Note: the PDK is modified. The flow below ran on ASAP7 with modified .lib files, in which the cells' delays, pin capacitances and power were randomly rescaled. The results are therefore not those of the original ASAP7. The other PDK files (.lef, .gds, wire RC) are unchanged.

**config.mk**
```make
export PLATFORM = asap7
export DESIGN_NAME = alu_op_sequencer
export DESIGN_NICKNAME = d
export VERILOG_FILES = /design/src/rtl/alu_pkg.sv /design/src/rtl/alu_rsp_fifo.sv /design/src/rtl/alu_op_sequencer.sv
export SDC_FILE = /design/constraint.sdc
export NUM_CORES = 1
export LEC_CHECK = 0
export ABC_AREA = 0
export BC_NLDM_LIB_FILES = /design/modified/asap7sc7p5t_AO_RVT_FF_nldm_211120.lib /design/modified/asap7sc7p5t_INVBUF_RVT_FF_nldm_220122.lib /design/modified/asap7sc7p5t_OA_RVT_FF_nldm_211120.lib /design/modified/asap7sc7p5t_SIMPLE_RVT_FF_nldm_211120.lib /design/modified/asap7sc7p5t_SEQ_RVT_FF_nldm_220123.lib
export BUFFER_PORTS_ARGS = -buffer_cell BUFx4_ASAP7_75t_R
export CORE_ASPECT_RATIO = 0.9
export CORE_MARGIN = 2
export CORE_UTILIZATION = 50
export CORNER = BC
export CTS_BUF_LIST = BUFx4_ASAP7_75t_R BUFx8_ASAP7_75t_R
export CTS_CLUSTER_DIAMETER = 30
export DETAILED_ROUTE_END_ITERATION = 8
export PLACE_DENSITY = 0.88
export SETUP_SLACK_MARGIN = 40.0
export SYNTH_ARGS = -nofsm -noshare
export SYNTH_HDL_FRONTEND = slang
export SYNTH_SLANG_ARGS = --single-unit
```
**constraint.sdc**
```tcl
# times in ps, capacitances in fF
create_clock -name clk -period 240 [get_ports clk]
set_input_delay 36 -clock clk [delete_from_list [all_inputs] [get_ports clk]]
set_output_delay 36 -clock clk [all_outputs]
set_load 2 [all_outputs]
```
**src/rtl/alu_pkg.sv**
```systemverilog
// Shared types for the ALU issue/capture stage: opcodes, sequencer states,
// the captured response record and the per-opcode settling latency.
package alu_pkg;

  localparam int DATA_W = 16;

  typedef enum logic [3:0] {
    ALU_ADD  = 4'b0000,
    ALU_SUB  = 4'b0001,
    ALU_AND  = 4'b0010,
    ALU_NOT  = 4'b0011,
    ALU_OR   = 4'b0100,
    ALU_XOR  = 4'b0101,
    ALU_SHL  = 4'b0110,
    ALU_SHR  = 4'b0111,
    ALU_MUL  = 4'b1000,
    ALU_DIV  = 4'b1001,
    ALU_LOG  = 4'b1010,
    ALU_SQRT = 4'b1011
  } alu_op_e;

  typedef enum logic {
    IDLE = 1'b0,
    WAIT = 1'b1
  } seq_state_e;

  typedef struct packed {
    logic [DATA_W-1:0] result;
    logic [DATA_W-1:0] result_x;
    logic [3:0]        op;
    logic              err;
  } alu_rsp_t;

  // Codes 1100-1111 are not ALU operations and settle like the simple ops.
  function automatic logic [7:0] op_latency(input logic [3:0] op,
                                            input int lat_simple, input int lat_mul,
                                            input int lat_div, input int lat_log,
                                            input int lat_sqrt);
    case (op)
      ALU_MUL:  op_latency = 8'(lat_mul);
      ALU_DIV:  op_latency = 8'(lat_div);
      ALU_LOG:  op_latency = 8'(lat_log);
      ALU_SQRT: op_latency = 8'(lat_sqrt);
      default:  op_latency = 8'(lat_simple);
    endcase
  endfunction

endpackage

```
**src/rtl/alu_rsp_fifo.sv**
```systemverilog
// Synchronous FIFO of captured ALU responses; any DEPTH >= 2, pointers wrap
// explicitly so non-power-of-two depths work.
module alu_rsp_fifo
  import alu_pkg::*;
#(
  parameter int DEPTH = 2
) (
  input  logic     clk,
  input  logic     rst,
  input  logic     push,
  input  alu_rsp_t wr_data,
  input  logic     pop,
  output alu_rsp_t rd_data,
  output logic     valid,
  output logic     full
);

  localparam int PW = $clog2(DEPTH);
  localparam int CW = $clog2(DEPTH + 1);

  alu_rsp_t        mem [DEPTH];
  logic [PW-1:0]   rd_ptr;
  logic [PW-1:0]   wr_ptr;
  logic [CW-1:0]   count;
  logic            do_push;
  logic            do_pop;

  assign valid   = (count != '0);
  assign full    = (count == CW'(DEPTH));
  assign do_pop  = pop && valid;
  assign do_push = push && !full;
  assign rd_data = mem[rd_ptr];

  function automatic logic [PW-1:0] ptr_next(input logic [PW-1:0] p);
    ptr_next = (p == PW'(DEPTH - 1)) ? '0 : p + 1'b1;
  endfunction

  always_ff @(posedge clk or posedge rst) begin
    if (rst) begin
      for (int i = 0; i < DEPTH; i++) mem[i] <= '0;
      rd_ptr <= '0;
      wr_ptr <= '0;
      count  <= '0;
    end else begin
      if (do_push) begin
        mem[wr_ptr] <= wr_data;
        wr_ptr      <= ptr_next(wr_ptr);
      end
      if (do_pop) rd_ptr <= ptr_next(rd_ptr);
      case ({do_push, do_pop})
        2'b10:   count <= count + 1'b1;
        2'b01:   count <= count - 1'b1;
        default: count <= count;
      endcase
    end
  end

endmodule

```
**src/rtl/alu_op_sequencer.sv**
```systemverilog
// Issue/capture stage around a combinational ALU: registers one command onto
// the ALU inputs, waits its settling latency, then captures into a FIFO.
module alu_op_sequencer
  import alu_pkg::*;
#(
  parameter int DATA_W     = 16,
  parameter int LAT_SIMPLE = 0,
  parameter int LAT_MUL    = 2,
  parameter int LAT_DIV    = 4,
  parameter int LAT_LOG    = 4,
  parameter int LAT_SQRT   = 4,
  parameter int FIFO_DEPTH = 2
) (
  input  logic              clk,
  input  logic              rst,
  input  logic              in_valid,
  output logic              in_ready,
  input  logic [DATA_W-1:0] in_a,
  input  logic [DATA_W-1:0] in_b,
  input  logic [3:0]        in_op,
  output logic [DATA_W-1:0] alu_a,
  output logic [DATA_W-1:0] alu_b,
  output logic [3:0]        alu_control,
  input  logic [DATA_W-1:0] alu_result,
  input  logic [DATA_W-1:0] alu_result_x,
  output logic              out_valid,
  input  logic              out_ready,
  output logic [DATA_W-1:0] out_result,
  output logic [DATA_W-1:0] out_result_x,
  output logic [3:0]        out_op,
  output logic              out_err,
  output logic              busy
);

  // Both ports use valid/ready: a transfer happens on a rising edge where
  // valid && ready; in_ready never depends on in_valid, out_valid never on out_ready.

  seq_state_e state_q, state_d;
  logic [7:0] cnt_q, cnt_d;
  logic       err_q, err_d;
  logic       accept;
  logic       push;
  logic       fifo_full;
  alu_rsp_t   push_rsp;
  alu_rsp_t   head_rsp;

  always_comb begin
    state_d  = state_q;
    cnt_d    = cnt_q;
    err_d    = err_q;
    in_ready = 1'b0;
    accept   = 1'b0;
    push     = 1'b0;
    case (state_q)
      IDLE: begin
        in_ready = !fifo_full;
        if (in_valid && !fifo_full) begin
          accept  = 1'b1;
          cnt_d   = op_latency(in_op, LAT_SIMPLE, LAT_MUL, LAT_DIV, LAT_LOG, LAT_SQRT);
          err_d   = (in_op >= 4'b1100) || ((in_op == ALU_DIV) && (in_b == '0));
          state_d = WAIT;
        end
      end
      WAIT: begin
        if (cnt_q != 8'd0) begin
          cnt_d = cnt_q - 8'd1;
        end else begin
          push    = 1'b1;
          state_d = IDLE;
        end
      end
      default: state_d = IDLE;
    endcase
  end

  always_ff @(posedge clk or posedge rst) begin
    if (rst) begin
      state_q     <= IDLE;
      cnt_q       <= 8'd0;
      err_q       <= 1'b0;
      alu_a       <= '0;
      alu_b       <= '0;
      alu_control <= 4'b0000;
    end else begin
      state_q <= state_d;
      cnt_q   <= cnt_d;
      err_q   <= err_d;
      if (accept) begin
        alu_a       <= in_a;
        alu_b       <= in_b;
        alu_control <= in_op;
      end
    end
  end

  // The ALU leaves result_X undriven for codes 1100-1111, so it is zeroed here.
  assign push_rsp.result   = alu_result;
  assign push_rsp.result_x = (alu_control >= 4'b1100) ? '0 : alu_result_x;
  assign push_rsp.op       = alu_control;
  assign push_rsp.err      = err_q;

  alu_rsp_fifo #(.DEPTH(FIFO_DEPTH)) u_fifo (
    .clk     (clk),
    .rst     (rst),
    .push    (push),
    .wr_data (push_rsp),
    .pop     (out_ready),
    .rd_data (head_rsp),
    .valid   (out_valid),
    .full    (fifo_full)
  );

  assign out_result   = head_rsp.result;
  assign out_result_x = head_rsp.result_x;
  assign out_op       = head_rsp.op;
  assign out_err      = head_rsp.err;
  assign busy         = (state_q != IDLE);

endmodule

```
**asap7_excerpts/config.mk**
```make
# Excerpt of asap7/config.mk
# A value set with ?= is a default, which the design's own settings replace.
export DONT_USE_CELLS          = *x1p*_ASAP7* *xp*_ASAP7*
export DONT_USE_CELLS          += SDF* ICG*
export PLACE_DENSITY ?= 0.60
export MIN_ROUTING_LAYER       ?= M2
export MIN_CLK_ROUTING_LAYER   ?= M4
export MAX_ROUTING_LAYER       ?= M7
```
**asap7_excerpts/tech.lef**
```lef
# Excerpt of asap7/lef/asap7_tech_1x_201209.lef
LAYER M2
  TYPE ROUTING ;
  DIRECTION HORIZONTAL ;
  WIDTH 0.018 ;
  PITCH 0.045 0.036 ;
END M2
LAYER M3
  TYPE ROUTING ;
  DIRECTION VERTICAL ;
  PITCH 0.036 ;
  WIDTH 0.018 ;
END M3
LAYER M4
  TYPE ROUTING ;
  DIRECTION HORIZONTAL ;
  PITCH 0.048 ;
  WIDTH 0.024 ;
END M4
LAYER M5
  TYPE ROUTING ;
  DIRECTION VERTICAL ;
  PITCH 0.048 ;
  WIDTH 0.024 ;
END M5
LAYER M6
  TYPE ROUTING ;
  DIRECTION HORIZONTAL ;
  PITCH 0.064 ;
  WIDTH 0.032 ;
END M6
LAYER M7
  TYPE ROUTING ;
  DIRECTION VERTICAL ;
  PITCH 0.064 ;
  WIDTH 0.032 ;
  TYPE ROUTING ;
  DIRECTION VERTICAL ;
END M7
# Excerpt of asap7/lef/asap7sc7p5t_28_R_1x_220121a.lef
SITE asap7sc7p5t
  CLASS CORE ;
  SIZE 0.054 BY 0.270 ;
END asap7sc7p5t
```
**asap7_excerpts/setRC.tcl**
```tcl
# Excerpt of asap7/setRC.tcl
# Resistance in kohm and capacitance in fF, per um of wire. Final timing uses extracted values instead.
set_layer_rc -layer M2 -resistance 4.62311E-02 -capacitance 1.84542E-01
set_layer_rc -layer M3 -resistance 3.63251E-02 -capacitance 1.53955E-01
set_layer_rc -layer M4 -resistance 2.03083E-02 -capacitance 1.89434E-01
set_layer_rc -layer M5 -resistance 1.93005E-02 -capacitance 1.71593E-01
set_layer_rc -layer M6 -resistance 1.18619E-02 -capacitance 1.76146E-01
set_layer_rc -layer M7 -resistance 1.25311E-02 -capacitance 1.47030E-01
set_wire_rc -signal -resistance 3.23151E-02 -capacitance 1.73323E-01
set_wire_rc -clock -resistance 5.13971E-02 -capacitance 1.44549E-01
```
**asap7_excerpts/modified/cells.lib**
```liberty
/* modified .lib: these are not the original PDK's values */
/* Excerpt of the modified library that the flow read. It holds, for a selection of cell families,
   the type with the most total area after synthesis of run 1. It also covers part of the worst
   setup path after layout of run 1. Delay tables are given for some arcs of that path, cut to the
   rows and columns near its slews and loads. Where several tables fit an arc's edges, the slowest
   sets its delay; tables that set no delay on this path are left out. Further tables are examples,
   with their first few index points only. Units and nominal conditions, the same in each file, are
   given once. Everything else is left out. */
/* /design/modified/asap7sc7p5t_AO_RVT_FF_nldm_211120.lib (modified) */
library (asap7sc7p5t_AO_RVT_FF_nldm_211120) {
  delay_model : table_lookup;
  capacitive_load_unit (1,ff);
  leakage_power_unit : "1pW";
  time_unit : "1ps";
  voltage_unit : "1V";
  nom_voltage : 0.77;
  lu_table_template (delay_template_7x7_x1) {
    variable_1 : input_net_transition;
    variable_2 : total_output_net_capacitance;
  }
  power_lut_template (power_template_7x7_x1) {
    variable_1 : input_transition_time;
    variable_2 : total_output_net_capacitance;
  }
  cell (AOI21x1_ASAP7_75t_R) {
    area : 0.11664;
    leakage_power () {
      value : 84.0243;
    }
    pin (Y) {
      direction : output;
      function : "(!A1 * !B) + (!A2 * !B)";
      timing () {
        related_pin : "A1";
        timing_sense : negative_unate;
        timing_type : combinational;
        cell_rise (delay_template_7x7_x1) {
          index_1 ("5, 10");
          index_2 ("0.36, 0.72");
          values ( \
            "6.62464, 7.77485", \
            "7.66827, 8.94696" \
          );
        }
      }
      internal_power () {
        related_pin : "B";
        when : "(!A1 * !A2)";
        rise_power (power_template_7x7_x1) {
          index_1 ("5, 10, 20");
          index_2 ("0.36, 0.72");
          values ( \
            "0.425488, 0.431752", \
            "0.418328, 0.421803", \
            "0.423888, 0.425132" \
          );
        }
      }
    }
    pin (A1) {
      direction : input;
      capacitance : 1.11581;
      rise_capacitance : 1.10095;
      fall_capacitance : 1.11581;
    }
    pin (A2) {
      direction : input;
      capacitance : 0.980793;
      rise_capacitance : 0.979956;
      fall_capacitance : 0.980793;
    }
    pin (B) {
      direction : input;
      capacitance : 1.11746;
      rise_capacitance : 1.11746;
      fall_capacitance : 1.11522;
    }
  }
}
/* /design/modified/asap7sc7p5t_INVBUF_RVT_FF_nldm_220122.lib (modified) */
library (asap7sc7p5t_INVBUF_RVT_FF_nldm_211120) {
  lu_table_template (delay_template_7x7_x1) {
    variable_1 : input_net_transition;
    variable_2 : total_output_net_capacitance;
  }
  cell (BUFx16f_ASAP7_75t_R) {
    area : 0.32076;
    pin (Y) {
      direction : output;
      function : "A";
      timing () {
        related_pin : "A";
        timing_sense : positive_unate;
        timing_type : combinational;
        cell_fall (delay_template_7x7_x1) {
          index_1 ("5, 10, 20");
          index_2 ("11.52, 23.04, 46.08");
          values ( \
            "16.0215, 18.719, 23.3762", \
            "17.7714, 20.4752, 25.1224", \
            "21.1088, 23.8102, 28.4626" \
          );
        }
      }
    }
    pin (A) {
      direction : input;
      capacitance : 3.03907;
      rise_capacitance : 3.03864;
      fall_capacitance : 3.03907;
    }
  }
  cell (BUFx2_ASAP7_75t_R) {
    area : 0.0729;
    leakage_power () {
      value : 92.1973;
    }
    pin (Y) {
      direction : output;
      function : "A";
    }
    pin (A) {
      direction : input;
      capacitance : 0.675139;
      rise_capacitance : 0.675139;
      fall_capacitance : 0.674746;
    }
  }
  cell (BUFx3_ASAP7_75t_R) {
    area : 0.08748;
    pin (Y) {
      direction : output;
      function : "A";
      timing () {
        related_pin : "A";
        timing_sense : positive_unate;
        timing_type : combinational;
        cell_fall (delay_template_7x7_x1) {
          index_1 ("20, 40");
          index_2 ("5.76, 11.52");
          values ( \
            "22.0438, 27.0487", \
            "27.0697, 32.1731" \
          );
        }
      }
    }
    pin (A) {
      direction : input;
      capacitance : 0.81141;
      rise_capacitance : 0.811238;
      fall_capacitance : 0.81141;
    }
  }
  cell (BUFx4f_ASAP7_75t_R) {
    area : 0.11664;
    pin (Y) {
      direction : output;
      function : "A";
      timing () {
        related_pin : "A";
        timing_sense : positive_unate;
        timing_type : combinational;
        cell_rise (delay_template_7x7_x1) {
          index_1 ("5, 10");
          index_2 ("2.88, 5.76");
          values ( \
            "12.8362, 15.2623", \
            "14.4308, 16.8178" \
          );
        }
      }
    }
    pin (A) {
      direction : input;
      capacitance : 1.27524;
      rise_capacitance : 1.27524;
      fall_capacitance : 1.27459;
    }
  }
  cell (BUFx6f_ASAP7_75t_R) {
    area : 0.1458;
    pin (Y) {
      direction : output;
      function : "A";
      timing () {
        related_pin : "A";
        timing_sense : positive_unate;
        timing_type : combinational;
        cell_fall (delay_template_7x7_x1) {
          index_1 ("5, 10, 20, 40");
          index_2 ("5.76, 11.52");
          values ( \
            "13.8247, 16.675", \
            "15.5835, 18.4548", \
            "18.8081, 21.6268", \
            "23.4936, 26.443" \
          );
        }
      }
    }
    pin (A) {
      direction : input;
      capacitance : 1.5598;
      rise_capacitance : 1.5598;
      fall_capacitance : 1.55566;
    }
  }
  cell (INVx1_ASAP7_75t_R) {
    area : 0.04374;
    leakage_power () {
      value : 35.2255;
    }
    pin (Y) {
      direction : output;
      function : "!A";
      timing () {
        related_pin : "A";
        timing_sense : negative_unate;
        timing_type : combinational;
        cell_rise (delay_template_7x7_x1) {
          index_1 ("5, 10");
          index_2 ("0.72, 1.44, 2.88");
          values ( \
            "5.14806, 7.10554, 10.9386", \
            "6.61307, 8.77241, 12.5882" \
          );
        }
      }
    }
    pin (A) {
      direction : input;
      capacitance : 0.752088;
      rise_capacitance : 0.752046;
      fall_capacitance : 0.752088;
    }
  }
}
/* /design/modified/asap7sc7p5t_OA_RVT_FF_nldm_211120.lib (modified) */
library (asap7sc7p5t_OA_RVT_FF_nldm_211120) {
  lu_table_template (delay_template_7x7_x1) {
    variable_1 : input_net_transition;
    variable_2 : total_output_net_capacitance;
  }
  power_lut_template (power_template_7x7_x1) {
    variable_1 : input_transition_time;
    variable_2 : total_output_net_capacitance;
  }
  cell (OA21x2_ASAP7_75t_R) {
    area : 0.10206;
    leakage_power () {
      value : 137.336;
    }
    pin (Y) {
      direction : output;
      function : "(A1 * B) + (A2 * B)";
      timing () {
        related_pin : "B";
        timing_sense : positive_unate;
        timing_type : combinational;
        when : "(A1 * !A2)";
        cell_rise (delay_template_7x7_x1) {
          index_1 ("20, 40, 80");
          index_2 ("1.44, 2.88");
          values ( \
            "15.3346, 17.3966", \
            "17.5875, 19.7033", \
            "20.83, 22.9884" \
          );
        }
      }
      internal_power () {
        related_pin : "B";
        when : "(!A1 * A2)";
        rise_power (power_template_7x7_x1) {
          index_1 ("5, 10, 20");
          index_2 ("1.44, 2.88, 5.76");
          values ( \
            "0.174669, 0.182752, 0.19176", \
            "0.169923, 0.17747, 0.186956", \
            "0.166097, 0.171497, 0.174824" \
          );
        }
      }
    }
    pin (A1) {
      direction : input;
      capacitance : 0.704927;
      rise_capacitance : 0.695537;
      fall_capacitance : 0.704927;
    }
    pin (A2) {
      direction : input;
      capacitance : 0.739279;
      rise_capacitance : 0.739279;
      fall_capacitance : 0.7392;
    }
    pin (B) {
      direction : input;
      capacitance : 0.725406;
      rise_capacitance : 0.725406;
      fall_capacitance : 0.717347;
    }
  }
}
/* /design/modified/asap7sc7p5t_SIMPLE_RVT_FF_nldm_211120.lib (modified) */
library (asap7sc7p5t_SIMPLE_RVT_FF_nldm_250407) {
  lu_table_template (delay_template_7x7) {
    variable_1 : input_net_transition;
    variable_2 : total_output_net_capacitance;
  }
  cell (AND4x1_ASAP7_75t_R) {
    area : 0.10206;
    cell_leakage_power : 61.4575;
    leakage_power () {
      value : 61.4575;
    }
    pin (Y) {
      direction : output;
      function : "(A * B * C * D)";
      timing () {
        related_pin : "A";
        timing_sense : positive_unate;
        timing_type : combinational;
        cell_rise (delay_template_7x7) {
          index_1 ("5, 10");
          index_2 ("0.72, 1.44, 2.88");
          values ( \
            "22.6508, 26.0843, 31.848", \
            "24.0284, 27.4603, 33.2096" \
          );
        }
      }
    }
    pin (A) {
      direction : input;
      capacitance : 0.552376;
      rise_capacitance : 0.551366;
      fall_capacitance : 0.552376;
    }
    pin (B) {
      direction : input;
      capacitance : 0.515642;
      rise_capacitance : 0.515642;
      fall_capacitance : 0.506785;
    }
    pin (C) {
      direction : input;
      capacitance : 0.514173;
      rise_capacitance : 0.514173;
      fall_capacitance : 0.504531;
    }
    pin (D) {
      direction : input;
      capacitance : 0.529247;
      rise_capacitance : 0.529247;
      fall_capacitance : 0.518992;
    }
  }
  cell (NAND2x1_ASAP7_75t_R) {
    area : 0.08748;
    cell_leakage_power : 56.2276;
    leakage_power () {
      value : 56.2276;
    }
    pin (Y) {
      direction : output;
      function : "(!A) + (!B)";
      timing () {
        related_pin : "B";
        timing_sense : negative_unate;
        timing_type : combinational;
        cell_rise (delay_template_7x7) {
          index_1 ("5, 10");
          index_2 ("0.72, 1.44");
          values ( \
            "7.53783, 10.0576", \
            "9.44268, 11.9988" \
          );
        }
      }
    }
    pin (A) {
      direction : input;
      capacitance : 0.917133;
      rise_capacitance : 0.917133;
      fall_capacitance : 0.888513;
    }
    pin (B) {
      direction : input;
      capacitance : 0.918467;
      rise_capacitance : 0.917099;
      fall_capacitance : 0.918467;
    }
  }
  cell (NOR3x1_ASAP7_75t_R) {
    area : 0.16038;
    cell_leakage_power : 51.8808;
    leakage_power () {
      value : 51.8808;
    }
    pin (Y) {
      direction : output;
      function : "(!A * !B * !C)";
      timing () {
        related_pin : "A";
        timing_sense : negative_unate;
        timing_type : combinational;
        cell_rise (delay_template_7x7) {
          index_1 ("5, 10, 20");
          index_2 ("0.72, 1.44");
          values ( \
            "7.59696, 9.93433", \
            "9.13988, 11.5086", \
            "11.0892, 14.2073" \
          );
        }
      }
    }
    pin (A) {
      direction : input;
      capacitance : 1.16254;
      rise_capacitance : 1.16254;
      fall_capacitance : 1.15872;
    }
    pin (B) {
      direction : input;
      capacitance : 1.13116;
      rise_capacitance : 1.09125;
      fall_capacitance : 1.13116;
    }
    pin (C) {
      direction : input;
      capacitance : 1.09933;
      rise_capacitance : 1.05508;
      fall_capacitance : 1.09933;
    }
  }
  cell (OR2x2_ASAP7_75t_R) {
    area : 0.08748;
    cell_leakage_power : 75.8273;
    leakage_power () {
      value : 75.8273;
    }
    pin (Y) {
      direction : output;
      function : "(A) + (B)";
      timing () {
        related_pin : "A";
        timing_sense : positive_unate;
        timing_type : combinational;
        cell_rise (delay_template_7x7) {
          index_1 ("5, 10, 20");
          index_2 ("1.44, 2.88");
          values ( \
            "13.141, 15.3079", \
            "14.5768, 16.7381", \
            "17.283, 19.4442" \
          );
        }
      }
    }
    pin (A) {
      direction : input;
      capacitance : 0.556895;
      rise_capacitance : 0.544666;
      fall_capacitance : 0.556895;
    }
    pin (B) {
      direction : input;
      capacitance : 0.554881;
      rise_capacitance : 0.554881;
      fall_capacitance : 0.554327;
    }
  }
  cell (TIEHIx1_ASAP7_75t_R) {
    area : 0.04374;
    cell_leakage_power : 0.631338;
    leakage_power () {
      value : 0.631338;
    }
    pin (H) {
      direction : output;
      function : "1";
    }
  }
  cell (XNOR2x2_ASAP7_75t_R) {
    area : 0.16038;
    cell_leakage_power : 129.667;
    leakage_power () {
      value : 129.667;
    }
    pin (Y) {
      direction : output;
      function : "(A * B) + (!A * !B)";
      timing () {
        related_pin : "A";
        timing_sense : non_unate;
        timing_type : combinational;
        cell_rise (delay_template_7x7) {
          index_1 ("5, 10, 20");
          index_2 ("1.44, 2.88, 5.76");
          values ( \
            "26.3338, 29.2134, 34.3833", \
            "27.8012, 30.6876, 35.8524", \
            "30.3694, 33.2522, 38.4302" \
          );
        }
      }
    }
    pin (A) {
      direction : input;
      capacitance : 0.85497;
      rise_capacitance : 0.849906;
      fall_capacitance : 0.85497;
    }
    pin (B) {
      direction : input;
      capacitance : 0.801329;
      rise_capacitance : 0.801329;
      fall_capacitance : 0.725391;
    }
  }
}
/* /design/modified/asap7sc7p5t_SEQ_RVT_FF_nldm_220123.lib (modified) */
library (asap7sc7p5t_SEQ_RVT_FF_nldm_220123) {
  lu_table_template (delay_template_7x7) {
    variable_1 : input_net_transition;
    variable_2 : total_output_net_capacitance;
  }
  power_lut_template (passive_power_template_7x1) {
    variable_1 : input_transition_time;
  }
  cell (DFFASRHQNx1_ASAP7_75t_R) {
    area : 0.37908;
    leakage_power () {
      value : 144.91;
    }
    pin (QN) {
      direction : output;
      function : "IQN";
      timing () {
        related_pin : "CLK";
        timing_sense : non_unate;
        timing_type : rising_edge;
        cell_fall (delay_template_7x7) {
          index_1 ("10, 20");
          index_2 ("0.72, 1.44");
          values ( \
            "58.2235, 64.2262", \
            "62.5109, 68.5041" \
          );
        }
      }
    }
    pin (CLK) {
      direction : input;
      capacitance : 0.422648;
      rise_capacitance : 0.422648;
      fall_capacitance : 0.422485;
      internal_power () {
        when : "(!D * !RESETN * !SETN * !QN)";
        rise_power (passive_power_template_7x1) {
          index_1 ("5, 10");
          values ( \
            "0.25422, 0.250542" \
          );
        }
      }
    }
    pin (D) {
      direction : input;
      capacitance : 0.52368;
      rise_capacitance : 0.52368;
      fall_capacitance : 0.521229;
    }
    pin (RESETN) {
      direction : input;
      capacitance : 0.674444;
      rise_capacitance : 0.674444;
      fall_capacitance : 0.672255;
    }
    pin (SETN) {
      direction : input;
      capacitance : 0.978146;
      rise_capacitance : 0.976172;
      fall_capacitance : 0.978146;
    }
    ff (IQN,IQNN) {
      clear : "!SETN";
      clocked_on : "CLK";
      next_state : "!D";
      preset : "!RESETN";
    }
  }
}
```
Results with the modified .lib:
## Word-level counts from Yosys, hierarchy flattened

Index checks and enable logic that the tools add are counted.

- Bits in registers: 124
- Word-level logic and storage cells: 74
- Bits in latches: 0
- Memories: 0
- Input bits: 72
- Bits in writable memories: 0
- Memory bits (read-only): 0
- Output and inout bits: 76

- Order comparisons: 5
- $mul: 0
- Shift operators: 0
- Reductions and logical operators: 14
- Add/subtract/negate cells: 5
- Bitwise gates (word level): 3
- Muxes and demuxes: 21
- Div/mod/pow operators: 0
- Eq/ne operators: 9

Operators with widths:

| cell | number |
|---|---|
| $mux 37 | 4 |
| $bwmux 74 | 1 |
| $demux 37 s1 | 1 |
| $eq 4x4->1 const B | 4 |
| $logic_not 16->1 | 1 |
| $mux 16 | 1 |
| $mux 8 | 2 |
| $pmux 8 s2 | 1 |
| $ge 4x4->1 const B | 2 |
| $mux 1 | 8 |
| $reduce_bool 8->1 | 1 |
| $sub 8x1->8 const B | 1 |
| $pmux 3 s2 | 1 |
| $logic_and 1x1->1 | 5 |
| $eq 2x2->1 const B | 2 |
| $ge 2x2->1 const B | 2 |
| $not 1->2 | 2 |
| $pmux 2 s2 | 1 |
| $reduce_and 2->1 | 2 |
| $reduce_bool 2->1 | 2 |
| $reduce_or 3->1 | 1 |
| $add 1x1->1 const B | 2 |
| $add 2x1->2 const B | 1 |
| $eq 2x1->1 const B | 1 |
| 8 further kinds | 8 |

## Depth between registers and ports, before layout

Gate-level depths: netlist of run 1.

- Depth after elaboration: 6
- Mapped depth: 7
- Gate-level depth less buffers: 4

## Hierarchy

Synthesis of run 1 repeated with hierarchy kept, for this count alone.

- Cells, all modules: 632
- Area, all modules: 91.096 µm²

Modules (own cells, without submodules):

| module | sequential area each (µm²) | instances | cells each | area an instance (µm²) |
|---|---|---|---|---|
| alu_rsp_fifo | 29.568 | 1 | 385 | 56.862 |
| alu_op_sequencer | 17.438 | 1 | 247 | 34.234 |

## Least setup slack after synthesis of run 1

No wires, ideal clock.

- Path kind: reg-to-reg
- From: register cnt_q[1]
- To: register u_fifo.count[1]
- Stages on the path, launching flop included: 7
- Buffers on the path: 2
- Clock period less this slack: 246.4 ps
- Setup time: 22.4 ps
- Data arrival time: 224.0 ps
- Slack: -6.4 ps
- Required time: 217.6 ps
- Cells stage by stage: DFFASRHQNx1 AND5x2 AND2x4 BUFx6f BUFx6f AND3x1 OA211x2

- Longest elaborated chain between the ends: 6
- Elaborated cells between the ends (all ways): 8
- Those cells by class: eq/ne: 2; mux: 3; reduce/logical: 3

Ends and longest elaborated chain:

| item | RTL line | RTL |
|---|---|---|
| start: declaration | alu_op_sequencer.sv:39 | `logic [7:0] cnt_q, cnt_d;` |
| start signal: assignment | alu_op_sequencer.sv:86 | `cnt_q <= cnt_d;` |
| $reduce_bool 8->1 * | alu_op_sequencer.sv:65 | `if (cnt_q != 8'd0) begin` |
| $mux 1 * | alu_op_sequencer.sv:65 |  |
| $mux 1 * | alu_op_sequencer.sv:54 | `case (state_q)` |
| $logic_and 1x1->1 * | alu_rsp_fifo.sv:31 | `assign do_push = push && !full;` |
| $eq 2x1->1 / $eq 2x2->1 (equally long branches) | alu_rsp_fifo.sv:50 | `case ({do_push, do_pop})` |
| $pmux 2 s2 / $reduce_bool 2->1 (equally long branches) | - |  |
| end signal: assignment | alu_rsp_fifo.sv:51 | `2'b10: count <= count + 1'b1;` |
| end signal: assignment | alu_rsp_fifo.sv:52 | `2'b01: count <= count - 1'b1;` |
| end signal: assignment | alu_rsp_fifo.sv:53 | `default: count <= count;` |
| end: declaration | alu_rsp_fifo.sv:24 | `logic [CW-1:0] count;` |

Mark *: on every way between the ends. The rest lies on a longest branch, timed or not.
A chain may end at the register's enable or synchronous reset.

## Worst setup path after layout of run 1

- From: register u_fifo.rd_ptr
- To: output out_result_x[3]

- Longest elaborated chain between the ends: 4

Ends and longest elaborated chain:

| item | RTL line | RTL |
|---|---|---|
| start: declaration | alu_rsp_fifo.sv:22 | `logic [PW-1:0] rd_ptr;` |
| start signal: assignment | alu_rsp_fifo.sv:49 | `if (do_pop) rd_ptr <= ptr_next(rd_ptr);` |
| $not 1->2 (not written as such) | alu_rsp_fifo.sv:32 | `assign rd_data = mem[rd_ptr];` |
| $mux 37 (not written as such) (3 in series) | alu_rsp_fifo.sv:32 |  |
| end: declaration | alu_op_sequencer.sv:29 | `output logic [DATA_W-1:0] out_result_x,` |

Every way passes these cells. The select of a mux whose other input is x is not followed.

## Cells and area after synthesis of run 1, for the excerpt's cell types

Cells by type:

| library cell | number | area (µm²) |
|---|---|---|
| DFFASRHQNx1 | 124 | 47.006 |
| OA21x2 | 75 | 7.654 |
| AOI21x1 | 62 | 7.232 |
| AND4x1 | 61 | 6.226 |
| NAND2x1 | 62 | 5.424 |
| INVx1 | 103 | 4.505 |
| BUFx2 | 49 | 3.572 |
| OR2x2 | 34 | 2.974 |
| BUFx6f | 5 | 0.729 |
| XNOR2x2 | 4 | 0.642 |
| NOR3x1 | 1 | 0.160 |
| BUFx3 | 1 | 0.087 |
| TIEHIx1 | 1 | 0.044 |
| types not in the excerpt (22) | 75 | 8.442 |
| all cells | 657 | 94.697 |

## Slew, load and delay along the final worst setup path of run 1

With extracted wires. A load is pins plus wire; the timer also models wire resistance, so a delay can differ from the table's value at that load.

- Path kind: reg-to-output
- Launch clock arrival: 61.3 ps

Arc by arc:

| library cell | pins | edge in and out | input wire delay (ps) | input transition (ps) | fanout | output load (fF) | cell delay (ps) |
|---|---|---|---|---|---|---|---|
| DFFASRHQNx1 | CLK->QN | rise->fall | 0.0 | 11.6 | 1 | 0.86 | 60.1 |
| BUFx3 | A->Y | fall->fall | 0.1 | 23.0 | 3 | 6.42 | 23.2 |
| BUFx6f | A->Y | fall->fall | 0.4 | 15.3 | 3 | 9.91 | 18.5 |
| BUFx16f | A->Y | fall->fall | 1.5 | 14.6 | 5 | 8.63 | 18.2 |
| NAND2x1 | B->Y | fall->rise | 1.3 | 9.4 | 1 | 1.03 | 10.3 |
| OA21x2 | B->Y | rise->rise | 0.1 | 22.1 | 1 | 1.98 | 16.2 |
| BUFx4f | A->Y | rise->rise | 0.3 | 8.7 | 1 | 2.27 | 13.4 |

- Data arrival time: 225.1 ps
- Required time: 204.0 ps
- Slack: -21.1 ps

Results with the modified .lib:
==> reports/results.ini, run 1 <==
[floorplan]
dieArea_um2=316
io_pins=148
die_w_um=18.5
start_util_pct=51.8
row_count=47
coreArea_um2=183
die_h_um=17.1

[timing]
worst_slack_ps=-21.1
slew_headroom_pct=69.9
fin_crit_sh_pct=109
max_freq_mhz=3830
worstMarginPinSlew_ps=96.3
setup_viol=37
finalHoldViolations=0
min_period_ps=261
skew_ps=4.72
rsz0062_at_grt=true
slew_violations=0

[layout]
syn_to_final_growth_pct=47.7
final_area_um2=140
final_nets=1117
diodes=0
drive_gt1_share_pct=47.0

[flow_run]
max_cap_viol_count=0

[power_and_ir_drop]
p_comb_share_pct=8.4
power_uw=1260
netSwitchingPower_uw=329
seq_power_share_pct=32.3
p_clk_share_pct=59.4
vdd_ir_drop_max_uv=4620
switching_share_pct=26.2
internal_power_uw=926
leakagePower_uw=0.106
power.density_mw_per_mm2=8970

[global_route]
grt_pass1_wl_mm=4.03
grt_max_degree=51
grt_pass1_vias=7368
grt_usage_pct=10.0
grt-ovfl-total=0

[place]
place_congestion=0.555
numPortBuffers=147
dp_hpwl_mm=1.59
placed_area_um2=118

[route]
route.detailed.drc=0
drt_iter0_drc=191
ant_nets=0
wirelength_mm=2.71
wire_per_inst_um=2.35
vias=7994
drtPass1Iterations=4
routed_via_density=6.95

[worst_setup_path]
cp-start-kind=register
end_kind=primary output
critPathArrivalTime_ps=225
critical_path_class=reg2out
crit_required_ps=204
worstPathMaxFanout=5

[clock_network]
clock-sinks=124
cts_root_buf=BUFx4
cts_inserted_buffers=17
cts.path.max_buffers=2
clk_pin_slew_worst_paths_ps=12
cts_tree=done
htree_levels=4
clock_latency_ps=63

[yosys]
ys_types=35
syn_inst=657
syn-cell-area_um2=94.7
ys_seq_area_share_pct=49.6
ys_warn_count=1
ys_ff_latch=124
syn-mean-instance-area_um2=0.144

[min_path]
hold_class=in2reg

[outcome]
status=complete, but fails checks
violations=negative setup slack

==> routing by layer <==
metal,global-route usage (%),vias to the layer above,routed length [um]
M7,0.0549,-,4
M6,0.0194,2,0
M5,2.38,2,97
M4,6.11,102,468
M3,19.7,763,1330
M2,20.7,4266,814
M1,-,2859,-
==> sequential cells by signal (all words and copies together) (netlist names) <==
register	cells
alu_control	4
u_fifo.count	2
u_fifo.wr_ptr	1
cnt_q	8
busy	1
u_fifo.rd_ptr	1
alu_b	16
alu_a	16
err_q	1
u_fifo.mem	74
==> layout by cell type (no fill, tap or decap), types with 2 or more instances in the layout <==
cell / instances
OR4x1: 3
AND5x2: 3
BUFx8: 20
BUFx12f: 10
NAND2x1: 37
OR2x2: 34
BUFx3: 51
AOI21x1: 62
AO21x2: 7
NAND2x2: 25
BUFx2: 38
OA21x2: 75
DFFASRHQNx1: 124
AND3x1: 4
AO21x1: 16
BUFx4f: 31
OA211x2: 5
TIEHIx1: 124
AND5x1: 14
BUFx6f: 79
XNOR2x2: 4
INVx1: 102
INVx3: 2
BUFx4: 92
INVx2: 7
AND4x1: 61
OR5x1: 4
BUFx16f: 2
AND2x2: 4
==> Yosys cell counts, drive strengths merged <==
| library cell | n | area (um^2) |
|---|---|---|
| OR4 | 3 | 0.306 |
| AND5 | 17 | 2.16 |
| OA21 | 75 | 7.65 |
| AO32 | 1 | 0.117 |
| BUF | 55 | 4.39 |
| AOI211 | 1 | 0.175 |
| INV | 104 | 4.56 |
| OAI21 | 1 | 0.117 |
| OA211 | 5 | 0.583 |
| AO21 | 23 | 2.10 |
| AND3 | 5 | 0.437 |
| AOI22 | 1 | 0.146 |
| NAND2 | 62 | 5.42 |
| AND4 | 61 | 6.23 |
| AOI221 | 1 | 0.204 |
| DFFASRHQN | 124 | 47.0 |
| NOR3 | 1 | 0.160 |
| TIEHI | 1 | 0.0437 |
| XNOR2 | 4 | 0.642 |
| AOI21 | 62 | 7.23 |
| AO211 | 1 | 0.233 |
| OR2 | 34 | 2.97 |
| NOR2 | 1 | 0.0875 |
| AND2 | 5 | 0.496 |
| OR3 | 2 | 0.175 |
| NAND3 | 2 | 0.452 |
| AO22 | 1 | 0.131 |
| OR5 | 4 | 0.467 |
==> cell families after synthesis <==
logic type,Yosys count,synth area share (%)
AND/OR/NAND/NOR,197,20.4
AO/OA/AOI/OAI,172,19.7
buffers and inverters,159,9.45
flip-flops,124,49.6
XOR/XNOR,4,0.677
other,1,0.0462
==> worst max-delay path: stages, from the launching register on <==
cell and delay [ps]:
DFFASRHQNx1 60, BUFx3 23, BUFx6f 18, BUFx16f 18, NAND2x1 10, OA21x2 16, BUFx4f 13
==> worst paths after layout <==
| check | cells after the start | slack, ps | end | startpoint |
|---|---|---|---|---|
| setup / recovery | 6 | -21 | out_result_x[3] | u_fifo.rd_ptr$_DFFE_PP0P_ |
| hold / removal | 4 | 3 | alu_control[2]$_DFFE_PP0P_ | in_op[2] |
| setup reg to reg | 5 | 6 | u_fifo.mem[19]$_DFFE_PP0P_ | cnt_q[3]$_DFFE_PP0P_ |
| hold reg to reg | 1 | 57 | u_fifo.mem[0]$_DFFE_PP0P_ | u_fifo.mem[0]$_DFFE_PP0P_ |
| max in group asynchronous | 5 | 155 | u_fifo.mem[43]$_DFFE_PP0P_ | rst |
| min in group asynchronous | 4 | 9 | u_fifo.mem[25]$_DFFE_PP0P_ | rst |
==> power groups by stage <==
stage	Clock [uW]	Combinational, uW	Sequential [uW]
global route	770	110	405
CTS	740	101	405
finish	745	105	405
detailed placement	0	86.3	415
floorplan	0	30.3	416
global placement	0	85.9	415
==> final cells by class <==
cell class                 count  area [um^2]
timing repair buffer         300         35.1
clock inverter                 7        0.379
clock buffer                  24         3.83
tap                           94         2.74
tie                          124         5.42
fill                         731         43.1
multi-input combinational    374         40.7
inverter                     104         4.64
sequential                   124         47.0
==> stage by stage <==
| stage | TNS [ps] | std cells | setup slack (ps) | hold WS (ps) | util, % |
|---|---|---|---|---|---|
| 6_report | -659 | 1151 | -21.1 | 3.40 | 76.5 |
| 5_1_grt | -939 | 1151 | -28.9 | 0.747 | 76.5 |
| 4_1_cts | -587 | 1135 | -21.7 | 1.35 | 74.5 |
| 3_5_place_dp | 0 | 1005 | 14.5 | 48.4 | 64.5 |
| 3_3_place_gp | 0 | 1005 | 19.4 | 48.0 | 64.5 |
| 2_1_floorplan | -30.4 | 780 | -3.50 | 41.7 | - |
==> repair_timing <==
| item | CTS | global route |
|---|---|---|
| hold endpoints to repair | 61 | 2 |
| setup buffers | 40 | 10 |
| cloned | 23 | 4 |
| pin swaps | 58 | 9 |
| endpoints found under the setup margin | 164 | 188 |
| resized for setup | 163 | 58 |
| hold buffers | 36 | 2 |
(Power assumes the default switching activity.)
==> run 2, diff against run 1 <==
Settings changed: CTS_BUF_LIST BUFx4_ASAP7_75t_R BUFx8_ASAP7_75t_R to BUFx8_ASAP7_75t_R.
Results with the modified .lib:
==> reports/results.ini, run 2 (same netlist as run 1, synthesis figures left out) <==
[clock_network]
clock-sinks=124
cts_root_buf=BUFx8
htree_levels=4
cts_tree=done
cts_inserted_buffers=17
clock_latency_ps=51
cts.path.max_buffers=2
clk_pin_slew_worst_paths_ps=12

[timing]
worstMarginPinSlew_ps=93.2
skew_ps=4.44
min_period_ps=249
max_freq_mhz=4010
fin_crit_sh_pct=104
rsz0062_at_grt=true
slew_headroom_pct=70.9
setup_viol=62
finalHoldViolations=0
slew_violations=0
worst_slack_ps=-9.39

[layout]
syn_to_final_growth_pct=42.2
drive_gt1_share_pct=42.7
final_cells=1097
final_nets=1063
final_core_util_pct=73.6
multiInputGateArea_um2=39.9
largest_register_ffs=74
regMostFlops=u_fifo.mem
diodes=0
final_cell_mix=DFFASRHQNx1 (124), TIEHIx1 (124), INVx1 (107)
regArea_um2=47.0
fill_cells=807
top_regs=u_fifo.mem: 74 flops, alu_a: 16 flops, alu_b: 16 flops

[worst_setup_path]
critical_path_class=reg2out
reg2reg_slack_ps=-2
crit_top_cell=BUFx12f
end_kind=primary output
critPathSlowestCell=DFFASRHQNx1
worstRegToRegCells=7
crit_required_ps=204
critPathMaxStageDelay_ps=60
r2r_start=cnt_q[1]$_DFFE_PP0P_
critPathCapture=out_result[12]
rr_endpoint=u_fifo.mem[38]$_DFFE_PP0P_
crit_buf_inv=4
worstSetupStartpoint=u_fifo.rd_ptr$_DFFE_PP0P_
critPathArrivalTime_ps=213
worstPathMaxFanout=9
cp-start-kind=register
critical_path_depth=5
crit_family=buffers and inverters
crit_chain=BUFx5 > BUFx12f > BUFx12f > OA21x2 > BUFx4

[route]
vias=7701
ant_nets=0
dr.max_layer_used=M5
wire_per_inst_um=2.27
drtPass1Iterations=4
wirelength_mm=2.49
wl_m3_mm=1.18
dr_wl_m4_um=437
drt_iter0_drc=158
route.detailed.drc=0
wl_m2_um=784
routed_via_density=7.02

[floorplan]
die_w_um=18.5
row_count=47
die_h_um=17.1
io_pins=148
start_util_pct=51.8
dieArea_um2=316
coreArea_um2=183

[place]
place_congestion=0.555
numPortBuffers=147
dp_hpwl_mm=1.59
post-place-ws_ps=14.5
place_inst=1005

[global_route]
grt_max_degree=51
grt-ovfl-total=0
grt_pass1_wl_mm=3.80
grt_usage_pct=9.44
grt_pass1_vias=7101

[power_and_ir_drop]
power.density_mw_per_mm2=8920
power_uw=1200
netSwitchingPower_uw=319
vdd_ir_drop_max_uv=4370
leakagePower_uw=0.101
p_clk_share_pct=58.8
p_comb_share_pct=7.4
switching_share_pct=26.6
internal_power_uw=881
seq_power_share_pct=33.8

[flow_run]
max_cap_viol_count=0

[outcome]
status=complete, but fails checks
violations=negative setup slack

[min_path]
hold_class=in2reg

-- run 2: cell count changes in the layout (fill, tap and decap cells not counted), moves of 2 or more --
cell / delta
BUFx6f: -3
NAND2x1: +9
BUFx3: -9
BUFx12f: +2
INVx1: +5
NAND2x2: -9
BUFx2: -37
BUFx4f: -26
BUFx4: +14
-- run 2: power by group through the flow --
stage / registers, uW / clock network, uW / logic [uW]
CTS: 406 / 706 / 87.0
global route: 405 / 733 / 93.2
global placement: 415 / 0 / 85.9
floorplan: 416 / 0 / 30.3
detailed placement: 415 / 0 / 86.3
finish: 406 / 707 / 88.5
-- run 2: repair_timing --
action,in CTS,in global routing
pin swaps,48,28
gates cloned,18,3
endpoints found under the hold margin,26,0
setup buffers,28,11
gates resized for setup,141,41
hold buffers,1,0
endpoints found under the setup margin,162,166
-- run 2: worst min-delay path by stage --
| stage | startpoint | to | slack [ps] | depth (start not counted) |
|---|---|---|---|---|
| floorplan | in_op[0] | alu_control[0]$_DFFE_PP0P_ | 42 | 3 |
| global placement | rst | u_fifo.mem[25]$_DFFE_PP0P_ | 48 | 2 |
| detailed placement | rst | u_fifo.mem[1]$_DFFE_PP0P_ | 48 | 2 |
| CTS | in_a[2] | alu_a[2]$_DFFE_PP0P_ | 5 | 3 |
| global route | in_b[10] | alu_b[10]$_DFFE_PP0P_ | 2 | 3 |
| finish | in_a[2] | alu_a[2]$_DFFE_PP0P_ | 4 | 3 |
-- run 2: final cells by class --
| class | instances | share of cell area (%) |
|---|---|---|
| sequential | 124 | 34.9 |
| multi-input combinational | 373 | 29.6 |
| timing repair buffer | 247 | 22.9 |
| tie | 124 | 4.03 |
| clock inverter | 11 | 0.411 |
| tap | 94 | 2.04 |
| inverter | 104 | 3.42 |
| clock buffer | 20 | 2.60 |
-- run 2: tightest hold or removal path: stages --
cell    delay (ps)
BUFx4           16
OR2x2           14
OA21x2           9
-- run 2: metrics by stage --
stage	cell area, um^2	hold slack [ps]	TNS, ps
final	135	4.05	-195
after global routing	135	2.29	-524
after CTS	132	4.70	-127
after detailed placement	118	48.4	0
after global placement	118	48.0	0
after floorplan	101	41.7	-30.4
-- run 2: per-layer routing --
layer,vias to the layer above,GRT usage (%)
M1,2750,-
M5,0,2.17
M3,702,18.6
M4,85,6.51
M7,-,0.128
M2,4164,18.9
M6,0,0
==> run 3, diff against run 2 <==
Settings changed: CORE_MARGIN 2 to default, TNS_END_PERCENT from default to 50.
Results with the modified .lib:
==> reports/results.ini, run 3 (same netlist as run 1, synthesis figures left out) <==
[clock_network]
cts.path.max_buffers=2
htree_levels=4
cts_root_buf=BUFx8
clock_latency_ps=51
clk_pin_slew_worst_paths_ps=12
clock-sinks=124
cts_inserted_buffers=17
cts_tree=done

[route]
wirelength_mm=2.37
wl_m3_mm=1.19
vias=7582
dr_wl_m4_um=407
dr.max_layer_used=M5
drtPass1Iterations=4
drt_iter0_drc=181
wl_m2_um=715
routed_via_density=7.05
wire_per_inst_um=2.21
ant_nets=0
route.detailed.drc=0

[place]
place_congestion=0.579
dp_hpwl_mm=1.43
numPortBuffers=147
post-place-ws_ps=19.4
placed_area_um2=117

[timing]
slew_headroom_pct=49.5
finalHoldViolations=0
holdWs_ps=4.40
max_freq_mhz=3950
setup_viol=37
setup-tns-final_ps=-340
worst_slack_ps=-13.1
skew_ps=3.34
worstMarginPinSlew_ps=162
slew_violations=0
fin_crit_sh_pct=105
min_period_ps=253
rsz0062_at_grt=true

[worst_setup_path]
end_kind=primary output
crit_chain=BUFx6f > BUFx6f > OA21x2 > BUFx4
cp-start-kind=register
critical_path_class=reg2out
rr_endpoint=u_fifo.mem[6]$_DFFE_PP0P_
crit_top_cell=BUFx6f
critPathArrivalTime_ps=217
worstPathMaxFanout=24
critPathMaxStageDelay_ps=68
crit_buf_inv=3
reg2reg_slack_ps=6
worstRegToRegCells=6
critPathSlowestCell=DFFASRHQNx1
r2r_start=cnt_q[3]$_DFFE_PP0P_
crit_required_ps=204
crit_family=buffers and inverters

[power_and_ir_drop]
power.density_mw_per_mm2=9350
leakagePower_uw=0.0928
vdd_ir_drop_max_uv=4220

[outcome]
status=complete, but fails checks
violations=negative setup slack

[layout]
final_cell_mix=BUFx4 (125), DFFASRHQNx1 (124), TIEHIx1 (124)
final_area_um2=133
diodes=0
top_regs=u_fifo.mem: 74 flops, alu_a: 16 flops, alu_b: 16 flops
regMostFlops=u_fifo.mem
drive_gt1_share_pct=43.8
largest_register_ffs=74
syn_to_final_growth_pct=40.3
mostFrequentLayoutCell=BUFx4
final_nets=1038

[min_path]
hold_class=in2reg
whs_path_depth=3
min_from=in_a[0]
holdPathEnd=alu_a[0]$_DFFE_PP0P_

[floorplan]
io_pins=148
die_w_um=16.5
dieArea_um2=248
die_h_um=15.1
start_util_pct=50.5
row_count=48
coreArea_um2=188

[global_route]
grt-ovfl-total=0
grt_pass1_vias=7040
grt_usage_pct=11.6
grt_max_degree=125
grt_pass1_wl_mm=3.64

[flow_run]
max_cap_viol_count=0

-- run 3: worst min-delay path, stage by stage --
cell	delay, ps
BUFx4	16
OR2x2	14
OA21x2	9
-- run 3: area by class of cell --
cell class              count  area, um^2
flip-flops and latches    124        47.0
repair buffers            222        25.9
clock inverters            12       0.846
tie cells                 124        5.42
fillers                   801        54.7
multi-input cells         373        42.8
inverters                 104        4.61
well taps                  96        2.80
clock buffers              20        3.50
-- run 3: per-layer routing --
| metal | vias up | GRT usage (%) |
|---|---|---|
| M6 | 0 | 0 |
| M2 | 4092 | 24.5 |
| M1 | 2701 | - |
| M5 | 0 | 2.69 |
| M4 | 81 | 6.56 |
| M3 | 708 | 23.4 |
| M7 | - | 0 |
-- run 3: report_power, final --
part	switching, uW	internal (uW)
registers	0	406
clock network	307	442
logic	46.2	42.3
-- run 3: how the worst max path moves through the flow --
| stage | to | slack [ps] | startpoint | cells after the start |
|---|---|---|---|---|
| 3_3_place_gp | u_fifo.mem[8]$_DFFE_PP0P_ | 22 | cnt_q[2]$_DFFE_PP0P_ | 5 |
| 4_1_cts | out_result_x[1] | -5 | u_fifo.rd_ptr$_DFFE_PP0P_ | 4 |
| 5_1_grt | out_result_x[14] | -18 | u_fifo.rd_ptr$_DFFE_PP0P_ | 5 |
| 3_5_place_dp | u_fifo.mem[11]$_DFFE_PP0P_ | 19 | cnt_q[3]$_DFFE_PP0P_ | 5 |
| 2_1_floorplan | u_fifo.count[1]$_DFFE_PP0P_ | -4 | cnt_q[0]$_DFFE_PP0P_ | 6 |
| 6_report | out_result[13] | -13 | u_fifo.rd_ptr$_DFFE_PP0P_ | 4 |
-- run 3: timing repair --
item,CTS,global route
gates resized for setup,149,24
cloned,19,4
pin swaps,94,63
setup buffers,14,1
endpoints found under the setup margin,158,163
hold buffers,0,0
-- run 3: per-stage QoR --
stage,cells,utilization (%),power [uW]
after floorplan,780,-,446
after global placement,1005,62.6,500
after detailed placement,1005,62.6,501
after CTS,1070,70.2,1240
after global routing,1075,70.8,1270
final,1075,70.8,1240
